## config.mk

```make
export PLATFORM = asap7
export DESIGN_NAME = bcd_addsub_serial
export DESIGN_NICKNAME = d
export VERILOG_FILES = /design/src/rtl/bcd_addsub_serial.sv
export SDC_FILE = /design/constraint.sdc
export NUM_CORES = 1
export LEC_CHECK = 0
export BUFFER_PORTS_ARGS = -buffer_cell BUFx4_ASAP7_75t_R
export CORE_MARGIN = 2.5
export CORE_UTILIZATION = 57
export CORNER = BC
export CTS_CLUSTER_DIAMETER = 40
export CTS_CLUSTER_SIZE = 20
export DETAILED_ROUTE_END_ITERATION = 12
export PLACE_DENSITY_LB_ADDON = 0.3
export RECOVER_POWER = 50
export SLEW_MARGIN = 40
export SYNTH_ARGS = -nofsm -noshare
export SYNTH_HDL_FRONTEND = slang
export SYNTH_SLANG_ARGS = --single-unit
```

## constraint.sdc

```tcl
# times in ps, capacitances in fF
create_clock -name clk -period 820 [get_ports clk]
set_input_delay 123 -clock clk [delete_from_list [all_inputs] [get_ports clk]]
set_output_delay 123 -clock clk [all_outputs]
set_load 2 [all_outputs]
```

## src/rtl/bcd_addsub_serial.sv

```systemverilog
// Digit-serial packed-BCD adder/subtractor: one digit per clock, LSD first.
// Define BCD_SUB_EN to honour the sub input; otherwise every operation is an add.
//
// state | meaning
// IDLE  | waiting for start; sum/carry hold the last result
// RUN   | processing one digit per edge, DIGITS edges in total
// DONE  | one-cycle done pulse, then back to IDLE
module bcd_addsub_serial #(
    parameter int DIGITS = 4
) (
    input  logic                  clk,
    input  logic                  rst,
    input  logic                  start,
    input  logic [4*DIGITS-1:0]   a,
    input  logic [4*DIGITS-1:0]   b,
    input  logic                  cin,
    input  logic                  sub,
    output logic [4*DIGITS-1:0]   sum,
    output logic                  carry,
    output logic                  busy,
    output logic                  done,
    output logic                  err
);

    localparam int W  = 4 * DIGITS;
    localparam int IW = (DIGITS > 1) ? $clog2(DIGITS) : 1;

    typedef enum logic [1:0] {IDLE, RUN, DONE} state_t;

    state_t          state, state_nxt;
    logic [W-1:0]    a_q, b_q;
    logic            c_q;
    logic [IW-1:0]   idx;
    logic            last;
    logic            sub_in, sub_q;
    logic [3:0]      b_dig, dig;
    logic [4:0]      t;
    logic            c_nxt;

    function automatic logic has_bad(input logic [W-1:0] v);
        for (int i = 0; i < DIGITS; i++)
            if (v[4*i +: 4] > 4'd9) return 1'b1;
        return 1'b0;
    endfunction

`ifdef BCD_SUB_EN
    assign sub_in = sub;
    assign b_dig  = sub_q ? (4'd9 - b_q[3:0]) : b_q[3:0];

    always_ff @(posedge clk) begin
        if (rst)
            sub_q <= 1'b0;
        else if (state == IDLE && start)
            sub_q <= sub;
    end
`else
    logic unused_sub;
    assign unused_sub = sub;
    assign sub_in     = 1'b0;
    assign sub_q      = 1'b0;
    assign b_dig      = b_q[3:0];
`endif

    assign last = (idx == IW'(DIGITS - 1));
    assign busy = (state == RUN);
    assign done = (state == DONE);

    // Operands shift right each digit, so the active digit is always [3:0].
    always_comb begin
        t     = {1'b0, a_q[3:0]} + {1'b0, b_dig} + {4'b0000, c_q};
        dig   = t[3:0];
        c_nxt = 1'b0;
        if (t > 5'd9) begin
            dig   = t[3:0] + 4'd6;
            c_nxt = 1'b1;
        end
    end

    always_comb begin
        state_nxt = state;
        unique case (state)
            IDLE:    if (start) state_nxt = RUN;
            RUN:     if (last)  state_nxt = DONE;
            DONE:    state_nxt = IDLE;
            default: state_nxt = IDLE;
        endcase
    end

    always_ff @(posedge clk) begin
        if (rst) begin
            state <= IDLE;
            a_q   <= '0;
            b_q   <= '0;
            c_q   <= 1'b0;
            idx   <= '0;
            sum   <= '0;
            carry <= 1'b0;
            err   <= 1'b0;
        end else begin
            state <= state_nxt;
            unique case (state)
                IDLE: begin
                    if (start) begin
                        a_q <= a;
                        b_q <= b;
                        c_q <= cin ^ sub_in;
                        idx <= '0;
                        sum <= '0;
                        err <= has_bad(a) | has_bad(b);
                    end
                end
                RUN: begin
                    sum[{idx, 2'b00} +: 4] <= dig;
                    a_q <= a_q >> 4;
                    b_q <= b_q >> 4;
                    c_q <= c_nxt;
                    idx <= idx + 1'b1;
                    if (last)
                        carry <= c_nxt ^ sub_q;
                end
                default: ;
            endcase
        end
    end

endmodule

```

; ---- After elaboration in Yosys (flattened, before gate mapping)
; Index checks and enable logic that the tools add are counted.
[classes]
n_addsub = 5
order_cmp = 9
n_eq_ne = 5
shifts = 2
mux = 86
bitwise_logic = 1
reduce_logical = 6
[ops]
columns = cell, count
row1 = $pmux 16 s2, 3
row2 = $mux 1, 72
row3 = $mux 16, 3
row4 = $gt 4x4->1 const B, 8
row5 = $bwmux 16, 1
row6 = $shift 4x6->16 const A, 1
row7 = $shiftx 4x6->16, 1
row8 = $pmux 2 s2, 2
row9 = $reduce_and 2->1, 4
row10 = $mux 2, 3
row11 = $neg 4->6, 1
row12 = $add 4x4->5, 1
row13 = $add 5x1->5, 1
row14 = $gt 5x4->1 const B, 1
row15 = $add 4x3->4 const B, 1
row16 = $eq 2x2->1 const B, 2
row17 = $mux 4, 1
row18 = $add 2x1->2 const B, 1
row19 = $eq 2x1->1 const B, 1
row20 = $logic_not 2->1, 1
row21 = $ne 2x1->1 const B, 1
row22 = $ne 2x2->1 const B, 1
row23 = $pmux 1 s2, 1
row24 = $reduce_bool 2->1, 1
row25 = $or 1x1->1, 1
[word_totals]
reg_bits = 55
in_bits = 37
output_inout_bits = 20
word_cells = 122

; ---- Depth between registers and ports, before layout
; Gate-level depths: netlist of run 1.
[logic_depth]
depth_word = 25
ltp_mapped = 10
depth_no_buf = 10

; ---- Worst setup path before layout of run 1
; Ideal clock, no wire load.
[synth_timing]
kind = register -> register
start = reg b_q[0]
end = reg sum[2]
setup_ps = 10.1
t_arrival_ps = 278.5
t_required_ps = 809.9
setup_slack_ps = 531.4
stages_incl_launch_ff = 10
n_path_buf = 0
synth_period_minus_slack_ps = 288.6
cell_sequence = DFFHQNx1 FAx1 INVx1 MAJx2 MAJx2 INVx1 FAx1 AND2x2 OR3x1 AO33x2
[synth_between]
elab_chain_len = 7
word_cells_on_any_way = 8
cone_classes = add/sub (3) / order compare (1) / shift (1) / mux (3)
[synth_rtl]
columns = element, line_no
row1 = start: declaration, 31  ; logic [W-1:0] a_q, b_q;
row2 = start signal: assignment, 115  ; b_q <= b_q >> 4;
row3 = $add 4x4->5 (*), 70  ; t = {1'b0, a_q[3:0]} + {1'b0, b_dig} + {4'b0000, c_q};
row4 = $add 5x1->5 (*), 70
row5 = $add 4x3->4 / $gt 5x4->1 (equally long branches), "74, 73"
row6 = $mux 4 (*), 73  ; if (t > 5'd9) begin
row7 = $shiftx 4x6->16 (*), 113  ; sum[{idx, 2'b00} +: 4] <= dig;
row8 = $bwmux 16 (*), 113
row9 = $pmux 16 s2 (*), 101  ; unique case (state)
row10 = end signal: indexed assignment, 113
row11 = end: declaration, 18  ; output logic [4*DIGITS-1:0] sum,
; Every way passes the cells marked *; elsewhere a longest branch is shown, timed or not.
; A chain may end at the register's enable or synchronous reset.

; ---- Final worst setup path of run 1
[layout_timing]
start = reg state[0]
end = out busy
[layout_between]
elab_chain_len = 1
[layout_rtl]
columns = element, line_no
row1 = start: declaration, 30  ; state_t state, state_nxt;
row2 = start signal: assignment, 100  ; state <= state_nxt;
row3 = $eq 2x1->1, 65  ; assign busy = (state == RUN);
row4 = end: declaration, 20  ; output logic busy,
; Every way passes these cells.

==> results of run 1 <==
[path summary, 6_finish.rpt]
kind / from / end / slack, ps / depth (start not counted)
worst min register to register: sum[9]$_SDFFE_PP0P_ / sum[9]$_SDFFE_PP0P_ / 48 / 2
worst max register to register: state[0]$_SDFFE_PP0P_ / a_q[12]$_SDFFE_PP0P_ / 465 / 5
worst min-delay path: sum[9]$_SDFFE_PP0P_ / sum[9]$_SDFFE_PP0P_ / 48 / 2
worst max-delay path: state[0]$_SDFFE_PP0P_ / busy / 367 / 4
[through the flow]
step                      power, mW  setup slack, ps  area [sq um]  cells  hold slack [ps]
after global routing          0.237              350          49.5    459             50.5
final                         0.231              367          49.5    459             48.2
after floorplan               0.166              531          42.9    354             43.5
after detailed placement      0.178              491          48.8    451             45.9
after global placement        0.177              430          48.5    449             44.6
after CTS                     0.230              436          49.6    459             47.9
[worst max-delay path, delay by kind of cell, from the launching register on]
kind / cells / cell delay, ps
and+or+nand+nor: 1 / 104
DFF: 1 / 62
buffers and inverters: 3 / 108
[state kept, by name, summed over array words and instances, names as in the netlist]
name / cells
b_q: 16
carry: 1
state: 2
sum: 16
a_q: 16
err: 1
c_q: 1
idx: 2
[area by class of cell]
type                            count  area share (%)
Sequential cell                    55            32.4
Multi-Input combinational cell    219            45.1
Timing Repair Buffer               58            12.1
Inverter                           57            5.12
Clock buffer                        6            1.21
Tap cell                           62            3.65
Clock inverter                      2           0.471
[layout by cell type (no fill, tap or decap)]
| master | instances |
|---|---|
| AO21x1 | 25 |
| INVx6 | 2 |
| OR3x1 | 5 |
| OR4x1 | 7 |
| AND3x1 | 35 |
| INVx1 | 56 |
| XOR2x2 | 1 |
| AND2x2 | 22 |
| AND5x1 | 1 |
| AO221x1 | 1 |
| OR5x1 | 1 |
| AO32x1 | 4 |
| OAI21x1 | 1 |
| BUFx4 | 55 |
| BUFx2 | 6 |
| MAJx2 | 2 |
| AND4x2 | 6 |
| OA211x2 | 29 |
| OR3x2 | 2 |
| XNOR2x1 | 3 |
| NAND2x1 | 28 |
| OA21x2 | 14 |
| NAND3x1 | 1 |
| OR2x2 | 1 |
| DFFHQNx1 | 55 |
| AO33x2 | 4 |
| INVx4 | 1 |
| FAx1 | 3 |
| AND4x1 | 3 |
| AOI21x1 | 3 |
| BUFx6f | 2 |
| BUFx12 | 1 |
| NOR2x1 | 9 |
| AO22x1 | 8 |
[routing by layer]
layer,vias to the layer above,GRT usage (%)
M3,215,11.0
M2,1725,12.6
M1,1285,-
M7,-,0
M4,42,3.13
M5,0,1.89
M6,0,0
[kinds of logic after synthesis]
family          Yosys count  synth area share, %
fa+ha+maj                 5                 2.04
flops                    55                 37.4
buf+inv                  80                 10.6
xor+xnor                  4                 1.60
simple gates            121                 25.8
compound gates           89                 22.6
[power breakdown]
| group | leakage, nW | internal [mW] | total (mW) | switching, mW |
|---|---|---|---|---|
| logic | 22.6 | 0.0302 | 0.0603 | 0.0301 |
| registers | 8.93 | 0.109 | 0.115 | 0.00546 |
| clock network | 0.641 | 0.0195 | 0.0558 | 0.0363 |
==> results.ini, run 1 <==
[floorplanning]
rows=31
die_height_um=13.7
io-pin-count=57
start_util_pct=59.7
dieArea_sq_um=187
core_sq_um=71.9
die_width_um=13.7

[clock_network]
cts_buffers=5
ctsHoldBuffers=0
ctsResizeCount=0
cts_setup_buffers=0
cts_root_buf=BUFx2
cts_tree=done
clk_pin_slew_ps=41
clk_path_buf_depth=2
clk_latency_ps=46
cts_max_level=2
clock-sinks=55

[layout]
drive_gt1_share_pct=37.3
utilization_pct=68.9
diodes=0
nNetsFinal=436
register_area_sq_um=16.0
syn2layout_area_growth_pct=15.4
multi_input_area_sq_um=22.3
fill_cells=379

[sta]
period_share_pct=55.3
hold_violations=0
worstMarginPinSlew_ps=218
period_needed_ps=453
rsz0062_at_grt=false
setup_viol=0
slew_headroom_pct=31.9
maxSlewViolCount=0
finalSetupTns_ps=0
clock.fmax_ghz=2.21
skew_ps=5.48

[placement]
numPortBuffers=55
gp_congestion=0.583
dp_hpwl_um=674

[critical_path]
worst_path_most_repeated_cell=INVx1
worstPathCellList=INVx1, NAND2x1, INVx1, BUFx4
cp.arrival_ps=330
critPathCaptureType=output port
critPathMaxStageDelay_ps=104
cp_max_fo=31
slowest_stage=NAND2x1
worstSetupPathType=reg -> out
crit_path_start_kind=register
worstPathRequired_ps=697

[global_route]
grt_max_degree=50
grt_pass1_wl_mm=1.44
grtUsageTotal_pct=5.84
grt_overflow=0
grt_pass1_vias=2993

[synth]
synth_area_leaders=DFFHQNx1 37%, OA211x2 7.9%, AND3x1 7.1%, NAND2x1 5.7%, INVx1 5.6%
synth_cells=354
netlist_top_cells_count=55 x DFFHQNx1, 55 x INVx1, 35 x AND3x1, 29 x OA211x2, 28 x NAND2x1
synth_area_sq_um=42.9
synth_top_area_share_pct=37.4
ys_seq_area_share_pct=37.4
ys_ff_latch=55
syn_nets=394
avgSynthCellArea_sq_um=0.121
synth.distinct_cells=33
synth_top_area_cell=DFFHQNx1
yosysWarnings=1
synth_flop_cell=DFFHQNx1
synthArstFlopShare_pct=0

[routing]
viasPerCell=7.12
drtAntennaViolNets=0
drt-total-wl_um=902
wire_per_inst_um=1.97
dr_wl_m3_um=409
first_pass_iters=4
m2Wirelength_um=327
dr_wl_m4_um=115
dr_total_vias=3267
drtIter0Drc=115
drc=0
topRoutingLayerUsed=M5

[pwr]
powerDensity_nw_per_um2=4660
peakVddDrop_uv=1020
p_leak_nw=32.2

[hold_path]
min_path_type=reg -> reg

[job]
drv_cap=0

[run_status]
status=completed

Note: power is estimated with default switching activity, not from simulation.
==> run 2: changes to the inputs <==
==> constraint.sdc (replaced) <==
# times in ps, capacitances in fF
create_clock -name clk -period 428 [get_ports clk]
set_input_delay 64.2 -clock clk [delete_from_list [all_inputs] [get_ports clk]]
set_output_delay 64.2 -clock clk [all_outputs]
set_load 2 [all_outputs]
==> run 2 against run 1 <==
Effect of this change:
- die area is the same
- critical path depth grew 1
- design area grew 0.41%
- core utilization grew 0.28 points
- clock skew shrank 0.87 ps
- total power grew 100%
- first-iteration DRC count grew 51%
- combinational power grew 91%
- critical path type is now reg -> reg
- clock power grew 130%
- count of clock-buffer cells in the layout grew 2
- cell count grew 0.22%
==> results.ini, run 2 (synthesized netlist as in run 1, its figures left out) <==
[placement]
numPortBuffers=55  ; unchanged
gp_congestion=0.582  ; -0.10%
placed_cell_area_sq_um=48.8  ; about the same
dp_hpwl_um=666  ; -1.3%
post-place-ws_ps=119  ; -372 ps

[critical_path]
worstPathCellList=INVx1, OAI21x1, BUFx2, AO22x1, AND2x2
path_delay_family=buffers and inverters
rrSetupSlack_ps=78  ; -388 ps
crit_path_start_kind=register
cp_max_fo=48  ; +55%
cp.arrival_ps=385  ; +55 ps
worstReg2RegEnd=a_q[12]$_SDFFE_PP0P_
critPathCaptureType=register
ff2ff_path_depth=5  ; unchanged
setup.worst_path.end=a_q[12]$_SDFFE_PP0P_
startpoint=state[0]$_SDFFE_PP0P_
critPathBufInv=2  ; -1
cp_num_cells=5  ; +1
worstSetupPathType=reg -> reg
worstPathRequired_ps=463  ; -234 ps
slowest_stage=BUFx2
reg2reg_from=state[0]$_SDFFE_PP0P_
critPathMaxStageDelay_ps=77  ; -27 ps

[pwr]
peakVddDrop_uv=2780  ; +170%
p_leak_nw=32.1  ; -0.35%
powerDensity_nw_per_um2=9320  ; +100%

[clock_network]
clk_latency_ps=43  ; -3 ps
ctsResizeCount=0  ; unchanged
clock-sinks=55  ; unchanged
cts_buffers=5  ; unchanged
ctsHoldBuffers=0  ; unchanged
cts_max_level=2  ; unchanged
clk_pin_slew_ps=37  ; -4 ps
cts_root_buf=BUFx2
cts_tree=done
clk_path_buf_depth=2  ; unchanged
cts_setup_buffers=0  ; unchanged

[sta]
slew_headroom_pct=46.8  ; +15 points
finalSetupTns_ps=0  ; unchanged
hold_slack_ps=37.0  ; -11.2 ps
worstMarginPinSlew_ps=170  ; -47.6 ps
hold_violations=0  ; unchanged
maxSlewViolCount=0  ; unchanged
clock.fmax_ghz=2.85
period_share_pct=81.9
period_needed_ps=350
rsz0062_at_grt=false
setup_viol=0  ; unchanged
skew_ps=4.62  ; -0.869 ps
worst_slack_ps=77.5  ; -289 ps

[global_route]
grt_max_degree=49  ; -2.0%
grt_overflow=0  ; unchanged
grt_pass1_vias=2933  ; -2.0%
grt_pass1_wl_mm=1.42  ; -1.2%
grtUsageTotal_pct=5.84  ; about the same

[floorplanning]
die_height_um=13.7  ; unchanged
io-pin-count=57  ; unchanged
die_width_um=13.7  ; unchanged
rows=31  ; unchanged
start_util_pct=59.7  ; unchanged
dieArea_sq_um=187  ; unchanged
core_sq_um=71.9  ; unchanged

[routing]
wire_per_inst_um=1.95  ; -0.77%
drtAntennaViolNets=0  ; unchanged
drt-total-wl_um=897  ; -0.55%
drc=0  ; unchanged
first_pass_iters=4  ; unchanged
dr_total_vias=3256  ; -0.34%
viasPerCell=7.08  ; -0.55%
drtIter0Drc=174  ; +51%

[layout]
nNetsFinal=437  ; +0.23%
layout_commonest_cell=INVx1
syn2layout_area_growth_pct=15.9
utilization_pct=69.2  ; +0.28 points
design_area_sq_um=49.7  ; +0.41%
mostFrequentLayoutCells=56 x INVx1, 55 x DFFHQNx1, 55 x BUFx4
diodes=0  ; unchanged
reg_top3=a_q (16), b_q (16), sum (16)
drive_gt1_share_pct=37.2  ; -0.094 points

[job]
drv_cap=0  ; unchanged

[hold_path]
min_path_type=in -> reg

[run_status]
status=completed

==> run 2: changes by cell type in the layout (fill, tap and decap cells not counted), sizes merged <==
cell  change
BUF       +3
INV       -2
==> run 2: stage by stage <==
stage	total power [mW]	cells
6_report	0.464	460
3_5_place_dp	0.341	452
2_1_floorplan	0.318	354
3_3_place_gp	0.340	452
4_1_cts	0.464	460
5_1_grt	0.475	460
==> run 2: cell type report <==
type                       count  area, sq um
clock buffer                   8         1.11
sequential                    55         16.0
multi-input combinational    219         22.3
timing repair buffer          59         5.92
fill                         398         22.1
tap                           62         1.81
inverter                      57         2.54
==> run 2: worst min path at each step <==
stage | endpoint | startpoint | depth (start not counted) | slack (ps)
after detailed placement | sum[8]$_SDFFE_PP0P_ | sum[8]$_SDFFE_PP0P_ | 2 | 45
after CTS | carry$_SDFFE_PP0P_ | rst | 2 | 36
after global routing | sum[8]$_SDFFE_PP0P_ | rst | 2 | 35
final | sum[8]$_SDFFE_PP0P_ | rst | 2 | 37
after floorplan | sum[8]$_SDFFE_PP0P_ | sum[8]$_SDFFE_PP0P_ | 2 | 43
after global placement | sum[8]$_SDFFE_PP0P_ | sum[8]$_SDFFE_PP0P_ | 2 | 45
==> run 2: report_power, final <==
part	internal, mW	total [mW]	switching (mW)
sequential	0.209	0.220	0.0104
clock	0.0663	0.129	0.0625
combinational	0.0576	0.115	0.0575
==> run 2: layer usage <==
layer	global-route usage, %	up-vias	wire length [um]
M7	0	-	0
M6	0	0	0
M5	1.80	0	43
M4	2.96	40	116
M3	10.9	213	413
M2	13.0	1714	322
M1	-	1289	-
==> run 3: changes to the inputs <==
--- a/config.mk
+++ b/config.mk
@@ -7,7 +7,7 @@
 export LEC_CHECK = 0
 export BUFFER_PORTS_ARGS = -buffer_cell BUFx4_ASAP7_75t_R
 export CORE_MARGIN = 2.5
-export CORE_UTILIZATION = 57
+export CORE_UTILIZATION = 51
 export CORNER = BC
 export CTS_CLUSTER_DIAMETER = 40
 export CTS_CLUSTER_SIZE = 20
==> constraint.sdc (replaced) <==
# times in ps, capacitances in fF
create_clock -name clk -period 300 [get_ports clk]
set_input_delay 45 -clock clk [delete_from_list [all_inputs] [get_ports clk]]
set_output_delay 45 -clock clk [all_outputs]
set_load 2 [all_outputs]
==> run 3 against run 2 <==
Effect of this change:
- via count down 1.6%
- hold slack worse by 18 ps
- first-iteration DRC count down 21%
- critical path depth up 5
- register-to-register slack worse by 54 ps
- global-route usage down 0.37 points
- sequential share of layout area down 0.27 points
- cell count up 2.2%
- worst setup slack worse by 54 ps
- clock skew down 0.68 ps
- die area up 7.4%
- core utilization down 7.5 points
==> results.ini, run 3 (synthesized netlist as in run 1, its figures left out) <==
[floorplanning]
die_height_um=14.2  ; +3.6%
dieArea_sq_um=201  ; +7.4%
rows=33  ; +6.5%
die_width_um=14.2  ; +3.6%
start_util_pct=52.8  ; -6.9 points
core_sq_um=81.3  ; +13%
io-pin-count=57  ; unchanged

[routing]
dr_total_vias=3205  ; -1.6%
viasPerCell=6.82  ; -3.7%
wire_per_inst_um=1.91  ; -2.0%
first_pass_iters=3  ; -1
drc=0  ; unchanged
drtAntennaViolNets=0  ; unchanged
drtIter0Drc=137  ; -21%
drt-total-wl_um=898  ; +0.11%

[critical_path]
worstPathRequired_ps=344  ; -119 ps
critPathCaptureType=register
ff2ff_path_depth=10  ; +5
rrSetupSlack_ps=24  ; -54 ps
cp_max_fo=4  ; -92%
worstSetupPathType=reg -> reg
cp.arrival_ps=320  ; -65 ps
crit_path_start_kind=register

[clock_network]
ctsResizeCount=0  ; unchanged
cts_max_level=2  ; unchanged
clk_pin_slew_ps=33  ; -4 ps
clock-sinks=55  ; unchanged
cts_buffers=5  ; unchanged
cts_tree=done
clk_latency_ps=43  ; about the same
cts_root_buf=BUFx2
clk_path_buf_depth=2  ; unchanged

[sta]
period_share_pct=92.1  ; +10 points
maxSlewViolCount=0  ; unchanged
worstMarginPinSlew_ps=89.5  ; -80.7 ps
setup_viol=0  ; unchanged
hold_violations=0  ; unchanged
hold_slack_ps=18.5  ; -18.4 ps
clock.fmax_ghz=3.62  ; +27%
slew_headroom_pct=72.0  ; +25 points
rsz0062_at_grt=false
worst_slack_ps=23.7  ; -53.9 ps
skew_ps=3.93  ; -0.682 ps
finalSetupTns_ps=0  ; unchanged
period_needed_ps=276  ; -74.1 ps

[placement]
gp_congestion=0.548  ; -5.8%
post-place-ws_ps=1.07  ; -118 ps
dp_hpwl_um=684  ; +2.8%
numPortBuffers=55  ; unchanged

[global_route]
grtUsageTotal_pct=5.47  ; -0.37 points
grt_max_degree=46  ; -6.1%
grt_pass1_vias=3000  ; +2.3%
grt_pass1_wl_mm=1.45  ; +1.9%
grt_overflow=0  ; unchanged

[hold_path]
worstHoldPathCells=2  ; unchanged
min_path_type=in -> reg

[pwr]
power.internal_mw=0.440  ; +32%
p_comb_share_pct=27.4  ; +2.6 points
peakVddDrop_uv=3760  ; +35%
powerDensity_nw_per_um2=12400  ; +33%
p_leak_nw=32.3  ; +0.76%
p_seq_share_pct=50.3  ; +2.9 points
pwr-share-clk_pct=22.3  ; -5.5 points
power_switching_mw=0.184  ; +41%
swShare_pct=29.5  ; +1.4 points

[layout]
reg_top3=a_q (16), b_q (16), sum (16)
nNetsFinal=444  ; +1.6%
mostFrequentLayoutCells=55 x INVx1, 55 x DFFHQNx1, 55 x BUFx4
drive_gt1_share_pct=38.6  ; +1.4 points
syn2layout_area_growth_pct=16.8
diodes=0  ; unchanged
fill_cells=456  ; +15%
utilization_pct=61.7  ; -7.5 points

[job]
drv_cap=0  ; unchanged

[run_status]
status=completed

[run 3: through the flow]
step	total power, mW	area [sq um]	std cells
floorplan	0.454	42.9	354
global placement	0.487	49.3	460
detailed placement	0.489	49.3	460
CTS	0.619	50.0	467
global route	0.642	50.2	470
finish	0.624	50.2	470
[run 3: worst max-delay path: stages, from the launching register on]
cell and delay [ps]:
DFFHQNx1 51, FAx1 34, INVx1 12, MAJx2 22, MAJx2 19, INVx1 9
FAx1 40, BUFx3 23, AND3x1 15, OA211x2 28, OR3x2 23
[run 3: path summary, 6_finish.rpt]
kind | from | to
max | b_q[0]$_SDFFE_PP0P_ | sum[7]$_SDFFE_PP0P_
min | rst | carry$_SDFFE_PP0P_
max reg2reg | b_q[0]$_SDFFE_PP0P_ | sum[7]$_SDFFE_PP0P_
min reg2reg | sum[8]$_SDFFE_PP0P_ | sum[8]$_SDFFE_PP0P_
[run 3: what timing repair did]
item | CTS | global route
hold buffers | 0 | 0
endpoints found under the setup margin | 0 | 4
setup buffers | 0 | 3
[run 3: final cells by class]
type | count | area [sq um] | area share (%)
Multi-Input combinational cell | 219 | 22.3 | 44.5
Sequential cell | 55 | 16.0 | 32.0
Timing Repair Buffer | 66 | 6.56 | 13.1
Inverter | 57 | 2.58 | 5.15
Tap cell | 66 | 1.92 | 3.84
Clock buffer | 7 | 0.714 | 1.42
[run 3: power by group through the flow]
stage | sequential (mW) | combinational (mW) | clock, mW
floorplan | 0.321 | 0.132 | 0
global placement | 0.324 | 0.163 | 0
detailed placement | 0.324 | 0.164 | 0
CTS | 0.314 | 0.165 | 0.140
global route | 0.315 | 0.179 | 0.148
finish | 0.314 | 0.171 | 0.139
[run 3: metal layers]
layer / track usage, % / wire (um) / share of wire [%] / vias to the layer above
M1: - / - / - / 1300
M2: 11.7 / 336 / 37 / 1682
M3: 10.3 / 407 / 45 / 188
M4: 3.10 / 114 / 13 / 35
M5: 1.67 / 40 / 4.5 / 0
M6: 0 / 0 / 0 / 0
M7: 0 / 0 / 0 / -
